**config.mk**
```make
export PLATFORM = ihp-sg13g2
export DESIGN_NAME = ir_queue
export DESIGN_NICKNAME = d
export VERILOG_FILES = /design/src/rtl/mips_pkg.sv /design/src/rtl/ir_fifo_mem.sv /design/src/rtl/ir_queue.sv
export SDC_FILE = /design/constraint.sdc
export NUM_CORES = 1
export LEC_CHECK = 0
export ABC_AREA = 1
export BUFFER_PORTS_ARGS = -buffer_cell sg13g2_buf_4
export CAP_MARGIN = 20
export CORE_MARGIN = 30
export CORE_UTILIZATION = 40
export CTS_BUF_LIST = sg13g2_buf_2 sg13g2_buf_4 sg13g2_buf_8
export DETAILED_ROUTE_END_ITERATION = 8
export GPL_TIMING_DRIVEN = 1
export HOLD_SLACK_MARGIN = 0.05
export PLACE_DENSITY_LB_ADDON = 0.2
export SLEW_MARGIN = 20
export SYNTH_ARGS = -nofsm -noshare
export SYNTH_HDL_FRONTEND = slang
export SYNTH_SLANG_ARGS = --single-unit
```
**constraint.sdc**
```tcl
create_clock -name CLK -period 1.3 [get_ports CLK]
set_input_delay 0.13 -clock CLK [delete_from_list [all_inputs] [get_ports CLK]]
set_output_delay 0.13 -clock CLK [all_outputs]
set_load 0.1 [all_outputs]
```
**src/rtl/mips_pkg.sv**
```systemverilog
// Shared MIPS instruction-format constants: bit positions of every field and the nop encoding.
package mips_pkg;

    localparam int OP_HI    = 31;
    localparam int OP_LO    = 26;
    localparam int RS_HI    = 25;
    localparam int RS_LO    = 21;
    localparam int RT_HI    = 20;
    localparam int RT_LO    = 16;
    localparam int RD_HI    = 15;
    localparam int RD_LO    = 11;
    localparam int SHAMT_HI = 10;
    localparam int SHAMT_LO = 6;
    localparam int FUNCT_HI = 5;
    localparam int FUNCT_LO = 0;
    localparam int IMM_HI   = 15;
    localparam int IMM_LO   = 0;
    localparam int ADDR_HI  = 25;
    localparam int ADDR_LO  = 0;

    // sll $0,$0,0 -- the canonical MIPS nop
    localparam logic [31:0] NOP_WORD = 32'h0;

endpackage

```
**src/rtl/ir_fifo_mem.sv**
```systemverilog
// DEPTH x WIDTH prefetch storage: one synchronous write port, one asynchronous read port.
module ir_fifo_mem #(
    parameter int WIDTH = 32,
    parameter int DEPTH = 4
) (
    input  logic                     clk,
    input  logic                     we,
    input  logic [$clog2(DEPTH)-1:0] waddr,
    input  logic [WIDTH-1:0]         wdata,
    input  logic [$clog2(DEPTH)-1:0] raddr,
    output logic [WIDTH-1:0]         rdata
);

    // Contents are don't-care until written; the queue's Count guards every read.
    logic [WIDTH-1:0] mem [DEPTH];

    always_ff @(posedge clk) begin
        if (we) begin
            mem[waddr] <= wdata;
        end
    end

    assign rdata = mem[raddr];

endmodule

```
**src/rtl/ir_queue.sv**
```systemverilog
// MIPS instruction register with a DEPTH-entry prefetch queue in front of it.
// Define IR_QUEUE_FIELDS_EN to add decoded instruction-field outputs (requires WIDTH == 32).
module ir_queue
    import mips_pkg::*;
#(
    parameter int                WIDTH     = 32,
    parameter int                DEPTH     = 4,
    parameter logic [WIDTH-1:0]  RESET_VAL = WIDTH'(NOP_WORD)
) (
    input  logic                       CLK,
    input  logic                       Reset,
    input  logic                       IRWre,
    input  logic [WIDTH-1:0]           in,
    input  logic                       Advance,
    input  logic                       Flush,
    output logic [WIDTH-1:0]           out,
    output logic                       OutValid,
    output logic [$clog2(DEPTH+1)-1:0] Count,
    output logic                       Full,
    output logic                       Empty
`ifdef IR_QUEUE_FIELDS_EN
    ,
    output logic [5:0]                 Op,
    output logic [4:0]                 Rs,
    output logic [4:0]                 Rt,
    output logic [4:0]                 Rd,
    output logic [4:0]                 Shamt,
    output logic [5:0]                 Funct,
    output logic [15:0]                Imm16,
    output logic [25:0]                Addr26
`endif
);

    localparam int PW = $clog2(DEPTH);
    localparam int CW = $clog2(DEPTH + 1);

    if ((DEPTH < 2) || ((DEPTH & (DEPTH - 1)) != 0)) begin : g_depth_chk
        $error("ir_queue: DEPTH must be a power of two and at least 2");
    end

    logic [PW-1:0]    wr_ptr;
    logic [PW-1:0]    rd_ptr;
    logic [CW-1:0]    count;
    logic [WIDTH-1:0] head;
    logic             pop;
    logic             bypass;
    logic             push;
    logic             mem_we;

    assign Count = count;
    assign Full  = (count == CW'(DEPTH));
    assign Empty = (count == '0);

    // A word arriving while the IR is being advanced over an empty queue skips storage entirely.
    assign pop    = Advance & ~Empty;
    assign bypass = Advance & Empty & IRWre;
    assign push   = IRWre & (~Full | pop) & ~bypass;
    assign mem_we = push & ~Flush;

    ir_fifo_mem #(
        .WIDTH (WIDTH),
        .DEPTH (DEPTH)
    ) u_mem (
        .clk   (CLK),
        .we    (mem_we),
        .waddr (wr_ptr),
        .wdata (in),
        .raddr (rd_ptr),
        .rdata (head)
    );

    always_ff @(posedge CLK or negedge Reset) begin
        if (!Reset) begin
            wr_ptr   <= '0;
            rd_ptr   <= '0;
            count    <= '0;
            out      <= RESET_VAL;
            OutValid <= 1'b0;
        end else if (Flush) begin
            wr_ptr   <= '0;
            rd_ptr   <= '0;
            count    <= '0;
            OutValid <= 1'b0;
        end else begin
            if (push) begin
                wr_ptr <= wr_ptr + PW'(1);
            end
            // The IR only changes value on pop or bypass; a bare Advance just invalidates it.
            if (pop) begin
                rd_ptr   <= rd_ptr + PW'(1);
                out      <= head;
                OutValid <= 1'b1;
            end else if (bypass) begin
                out      <= in;
                OutValid <= 1'b1;
            end else if (Advance) begin
                OutValid <= 1'b0;
            end
            if (push && !pop) begin
                count <= count + CW'(1);
            end else if (pop && !push) begin
                count <= count - CW'(1);
            end
        end
    end

`ifdef IR_QUEUE_FIELDS_EN
    if (WIDTH != 32) begin : g_width_chk
        $error("ir_queue: IR_QUEUE_FIELDS_EN requires WIDTH == 32");
    end

    assign Op     = out[OP_HI:OP_LO];
    assign Rs     = out[RS_HI:RS_LO];
    assign Rt     = out[RT_HI:RT_LO];
    assign Rd     = out[RD_HI:RD_LO];
    assign Shamt  = out[SHAMT_HI:SHAMT_LO];
    assign Funct  = out[FUNCT_HI:FUNCT_LO];
    assign Imm16  = out[IMM_HI:IMM_LO];
    assign Addr26 = out[ADDR_HI:ADDR_LO];
`endif

endmodule

```
==> summary.txt, run 1 <==
Detailed routing
  – Drt first pass iters: 5
  – Vias per cell: 5.52
  – Antenna Nets Post-Route: 0
  – Final WL: 32.4 mm
  – Iter 0 DRT Violations: 304
  – WL per Instance: 24.0 um
  – Vias: 7442
  – # DRC: 0

Yosys
  – Yosys top cell by area: dfrbpq_1
  – Mean Syn Cell Area: 15.4 sq um
  – Top cells by area, synth: dfrbpq_1, nand2_1, a21oi_1, o21ai_1, nand4_1
  – Synth top area share: 0.542
  – Ys flop type: dfrbpq_1
  – YS warnings: 1
  – Top cells by count, synth: nand2_1, dfrbpq_1, a21oi_1, o21ai_1, inv_1
  – Most common cell in the netlist: nand2_1
  – Post-synthesis sequential area ratio: 0.542
  – Seq cells post-synth: 168
  – Cell Area, Synth: 15200 sq um
  – Yosys cell types: 24
  – Mapped Cells: 986

Clocking
  – Root buf cell: buf_8
  – H-tree lvl count: 5
  – CTS Buffer Depth: 3
  – Clk slew on worst S/H paths: 0.03 ns
  – TritonCTS Buffers: 49
  – CTS tree: built
  – Later-pin clock latency in the skew report: 0.31 ns
  – CTS sink count: 168

Layout
  – Diodes inserted: 0
  – Share of cells above drive strength 1: 0.151
  – Net count of the finished layout: 1378
  – Fin area: 19500 sq um
  – Area delta synth->final: 28.2%

Floorplanning
  – Tap cell count: 0
  – Core box area: 37500 sq um
  – Die Ht: 255 um
  – Row cnt: 51
  – Die area: 64900 sq um
  – Die W: 255 um
  – Ports: 75
  – Initial Utilization: 0.405

STA
  – RSZ-0062 raised after global routing: true
  – Worst Setup Slack, final: 0.0642 ns
  – Period utilization: 0.951
  – Tightest Pin Transition: 0.242 ns
  – Max-fanout violation count: 1
  – Crit path time final: 1.24 ns
  – F_max: 0.809 GHz
  – Final hold slack: 0.187 ns
  – Setup Skew: 0.00680 ns
  – Setup TNS: 0 ns
  – Final Max Tran Viols: 0
  – Slew margin rel.: 0.904
  – Final Hold Fails: 0
  – Final setup viols: 0

Critical path
  – WS Path Type: in -> reg
  – CP Data Arrival Time: 1.42 ns
  – Worst-path maximum fanout: 7
  – Setup crit start kind: input port
  – Req. time, crit path: 1.48 ns
  – CP endpoint kind: register

Pwr
  – LEAKAGE: 1230 nW
  – Pwr dens: 1070 nW/um^2
  – Power Total: 0.0207 W
  – Worst vdd ir: 15.9 mV

Placed design
  – Gp weighted congestion: 0.497
  – Buffers on Ports: 74
  – HPWL Detailed: 24.9 mm
  – Pre-CTS setup slack: 0.0700 ns
  – Post-Place Cell Area: 17500 sq um

Global route
  – Congestion Overflow GR: 0
  – First-pass GRT wire length: 49.8 mm
  – Initial antenna violation count: 0
  – Vias in the first global route: 7588
  – Largest net degree at the start of global routing: 17
  – Tot GR Track Use: 0.0659

Run status
  – Violated checks: max-fanout violations
  – Status: finished, violations left

Worst hold path
  – HP Class: in -> reg

Job
  – Max Cap Viol: 0
critical path: stages:
cell           delay [ns]
dlygate4sd3_1        0.37
buf_4                0.10
inv_4                0.03
nand2_1              0.05
nand2b_2             0.13
a21oi_2              0.16
buf_8                0.13
buf_1                0.08
buf_1                0.09
nand4_1              0.09
nand2_1              0.06
final cells by class:
type                            instances  area [sq um]
Fill cell                            2211         18000
Inverter                              111           617
Multi-Input combinational cell        627          5390
Clock inverter                          8          43.5
Tie cell                              128           929
Clock buffer                           50          1160
Timing Repair Buffer                  256          3080
Sequential cell                       168          8240
kinds of logic (layout without fill, tap and decap cells):
| group | Yosys count | in the layout | share of synthesized area |
|---|---|---|---|
| simple gates | 363 | 363 | 0.197 |
| compound gates | 264 | 264 | 0.158 |
| buf+inv | 190 | 425 | 0.102 |
| flops | 168 | 168 | 0.542 |
| other cells | 1 | 128 | 0.000478 |
repair_timing:
item | CTS | global route
hold buffers | 34 | 1
setup buffers | 0 | 9
endpoints found under the setup margin | 0 | 71
gates resized for setup | 0 | 23
hold endpoints to repair | 162 | 1
routing by layer:
layer,part of all wire,vias up,routed length [um],global-route usage
Metal5,0,-,0,0
Metal4,0.019,0,616,0
Metal3,0.45,116,14600,0.110
Metal2,0.53,3325,17200,0.159
Metal1,-,4001,-,-
sequential cells by signal, indices dropped and copies added (netlist names):
| register | flops |
|---|---|
| Count | 3 |
| OutValid | 1 |
| out | 32 |
| rd_ptr | 2 |
| u_mem.mem | 128 |
| wr_ptr | 2 |
final timing paths:
path                                   from                to  slack, ns  cells after the start
max                                 Advance   u_mem.mem[3][1]       0.06                     11
min                                   IRWre            out[9]       0.19                      5
max reg2reg                        Count[0]   u_mem.mem[3][1]       0.10                      9
min reg2reg                u_mem.mem[2][20]  u_mem.mem[2][20]       0.29                      2
max in group asynchronous             Reset            out[1]       0.48                      4
min in group asynchronous             Reset          Count[1]       0.43                      2
where the power goes:
part | switching [W] | internal, W
clock network | 0.00159 | 0.00279
logic | 0.00389 | 0.00187
registers | 0.000767 | 0.00981
total | 0.00624 | 0.0145
placed cells by master, fill, tap and decap left out, drive strengths merged:
master / synthesis / final
nand4: 66 / 66
buf: 79 / 271
dlygate4sd3: 0 / 35
nand3b: 1 / 1
nand2: 211 / 211
nor3: 7 / 7
nor2: 40 / 40
tiehi: 1 / 128
nand2b: 2 / 2
nand3: 35 / 35
o21ai: 130 / 130
nor2b: 1 / 1
dfrbpq: 168 / 168
a21oi: 134 / 134
inv: 111 / 119
stage by stage:
stage,cells,util
6_report,1348,0.519
3_5_place_dp,1247,0.468
3_3_place_gp,1247,0.468
2_1_floorplan,1113,-
4_1_cts,1339,0.515
5_1_grt,1348,0.519
Note: power is estimated with default switching activity, not from simulation.
==> run 2, diff against run 1 <==
--- a/config.mk
+++ b/config.mk
@@ -14,6 +14,7 @@
 export DETAILED_ROUTE_END_ITERATION = 8
 export GPL_TIMING_DRIVEN = 1
 export HOLD_SLACK_MARGIN = 0.05
+export MAX_ROUTING_LAYER = Metal4
 export PLACE_DENSITY_LB_ADDON = 0.2
 export SLEW_MARGIN = 20
 export SYNTH_ARGS = -nofsm -noshare
==> run 2 against run 1 <==
Effect of this change:
- the run still ends with max-fanout violations unresolved
- core utilization is 0.063 points lower
- sequential cell count stayed put
- worst setup slack better by 0.014 ns
- critical path depth stayed put
- largest power group unchanged
- cell count is 0.22% lower
- fmax is 1.2% higher
- total power hardly changed
- via count is 0.42% lower
==> summary.txt, run 2 (synthesized netlist as in run 1, its figures left out) <==
Worst hold path
  – Worst hold start: IRWre
  – HP Class: in -> reg

Global route
  – Vias in the first global route: 7651 (+0.83%)
  – First-pass GRT wire length: 49.8 mm (unchanged)
  – Tot GR Track Use: 0.0910 (+0.0251)
  – Largest net degree at the start of global routing: 17 (unchanged)
  – Congestion Overflow GR: 0 (unchanged)
  – Initial antenna violation count: 0 (unchanged)

Layout
  – Share of cells above drive strength 1: 0.151 (-0.000406)
  – Fin area: 19400 sq um (-0.12%)
  – Most frequent cells in the layout: nand2_1, dfrbpq_1, a21oi_1, o21ai_1, tiehi
  – Fin util: 0.518 (-0.000629)
  – Most flops, register: u_mem.mem
  – Max FFs per register: 128 (unchanged)
  – Area delta synth->final: 28.1%
  – Most common cell after layout, fill and taps aside: nand2_1
  – Net count of the finished layout: 1375 (-0.22%)
  – Diodes inserted: 0 (unchanged)

Floorplanning
  – Tap cell count: 0 (unchanged)
  – Die Ht: 255 um (unchanged)
  – Die area: 64900 sq um (unchanged)
  – Core box area: 37500 sq um (unchanged)
  – Die W: 255 um (unchanged)
  – Ports: 75 (unchanged)
  – Row cnt: 51 (unchanged)
  – Initial Utilization: 0.405 (unchanged)

Critical path
  – WS Path Type: in -> reg
  – CP Data Arrival Time: 1.41 ns (about the same)
  – Worst-path maximum fanout: 8 (+1)
  – Crit. Startpoint: Advance
  – Worst r2r src: Count[0]
  – Req. time, crit path: 1.49 ns (about the same)
  – Setup crit start kind: input port
  – CP endpoint kind: register

Detailed routing
  – Drt first pass iters: 6 (+1)
  – Vias per cell: 5.51 (-0.19%)
  – Vias: 7411 (-0.42%)
  – Iter 0 DRT Violations: 300 (-1.3%)
  – Antenna Nets Post-Route: 0 (unchanged)
  – Final WL: 32.4 mm (about the same)
  – WL per Instance: 24.1 um (+0.17%)
  – # DRC: 0 (unchanged)

Clocking
  – Root buf cell: buf_8
  – H-tree lvl count: 5 (unchanged)
  – Later-pin clock latency in the skew report: 0.31 ns (about the same)
  – CTS sink count: 168 (unchanged)
  – TritonCTS Buffers: 49 (unchanged)
  – CTS Buffer Depth: 3 (unchanged)
  – Clk slew on worst S/H paths: 0.03 ns (about the same)
  – CTS tree: built

STA
  – Period utilization: 0.939 (-0.0111)
  – Slew margin rel.: 0.901 (-0.00283)
  – Final setup viols: 0 (unchanged)
  – Crit path time final: 1.22 ns (-0.0145 ns)
  – Max-fanout violation count: 1 (unchanged)
  – Setup Skew: 0.00660 ns (-0.000201 ns)
  – Final Max Tran Viols: 0 (unchanged)
  – Final Hold Fails: 0 (unchanged)
  – RSZ-0062 raised after global routing: false
  – F_max: 0.819 GHz (+1.2%)
  – Setup TNS: 0 ns (unchanged)
  – Tightest Pin Transition: 0.249 ns (+0.00709 ns)

Job
  – Max Cap Viol: 0 (unchanged)

Pwr
  – LEAKAGE: 1230 nW (about the same)
  – Worst vdd ir: 15.9 mV (about the same)
  – Pwr dens: 1070 nW/um^2 (about the same)

Placed design
  – Buffers on Ports: 74 (unchanged)
  – Post-Place Cell Area: 17500 sq um (unchanged)
  – HPWL Detailed: 24.9 mm (unchanged)
  – Gp weighted congestion: 0.613 (+23%)

Run status
  – Status: finished, violations left
  – Violated checks: max-fanout violations
run 2: changes by cell type in the layout (fill, tap and decap cells not counted):
cell,change
buf_1,-2
buf_2,-1
run 2: per-layer routing:
metal   wire [um]  track usage  vias to the layer above  share of wire
Metal1          -            -                     3995              -
Metal2      17300        0.159                     3333           0.53
Metal3      14600        0.109                       83           0.45
Metal4        451            0                        0          0.014
Metal5          0            -                        -              0
run 2: layout make-up:
class	count	area, sq um
fill	2213	18000
sequential	168	8240
multi-input combinational	627	5390
timing repair buffer	253	3060
clock buffer	50	1160
tie	128	929
inverter	111	617
clock inverter	8	43.5
run 2: critical path, cell delays in order:
cell and delay (ns):
dlygate4sd3_1 0.37, buf_4 0.10, inv_4 0.03, nand2_1 0.05
nand2b_2 0.13, a21oi_2 0.16, buf_8 0.13, buf_8 0.07
buf_8 0.07, nand4_1 0.10, nand2_1 0.06
run 2: path summary, 6_finish.rpt:
path / to / slack, ns / depth (start not counted)
worst min register to register: u_mem.mem[2][20] / 0.29 / 2
worst min-delay path: out[9] / 0.18 / 5
min in group asynchronous: Count[1] / 0.43 / 2
max in group asynchronous: out[1] / 0.48 / 4
worst max-delay path: u_mem.mem[1][29] / 0.08 / 11
worst max register to register: u_mem.mem[1][29] / 0.11 / 9
run 2: power breakdown:
part	total, W	switching [W]	internal (W)
combinational	0.00576	0.00388	0.00187
sequential	0.0106	0.000766	0.00981
clock	0.00438	0.00159	0.00279
run 2: through the flow:
stage / power [W] / hold slack (ns) / instances / setup slack, ns
after floorplan: 0.0145 / 0.227 / 1113 / 0.140
after global placement: 0.0163 / 0.278 / 1247 / 0.0889
after detailed placement: 0.0163 / 0.281 / 1247 / 0.0700
after CTS: 0.0208 / 0.0518 / 1339 / 0.0627
after global routing: 0.0217 / 0.193 / 1345 / 0.000753
final: 0.0207 / 0.184 / 1345 / 0.0787
run 2: timing repair:
item	in CTS	in global routing
hold endpoints to repair	162	1
setup buffers	0	6
resized for setup	0	22
hold buffers	34	1
endpoints found under the setup margin	0	69
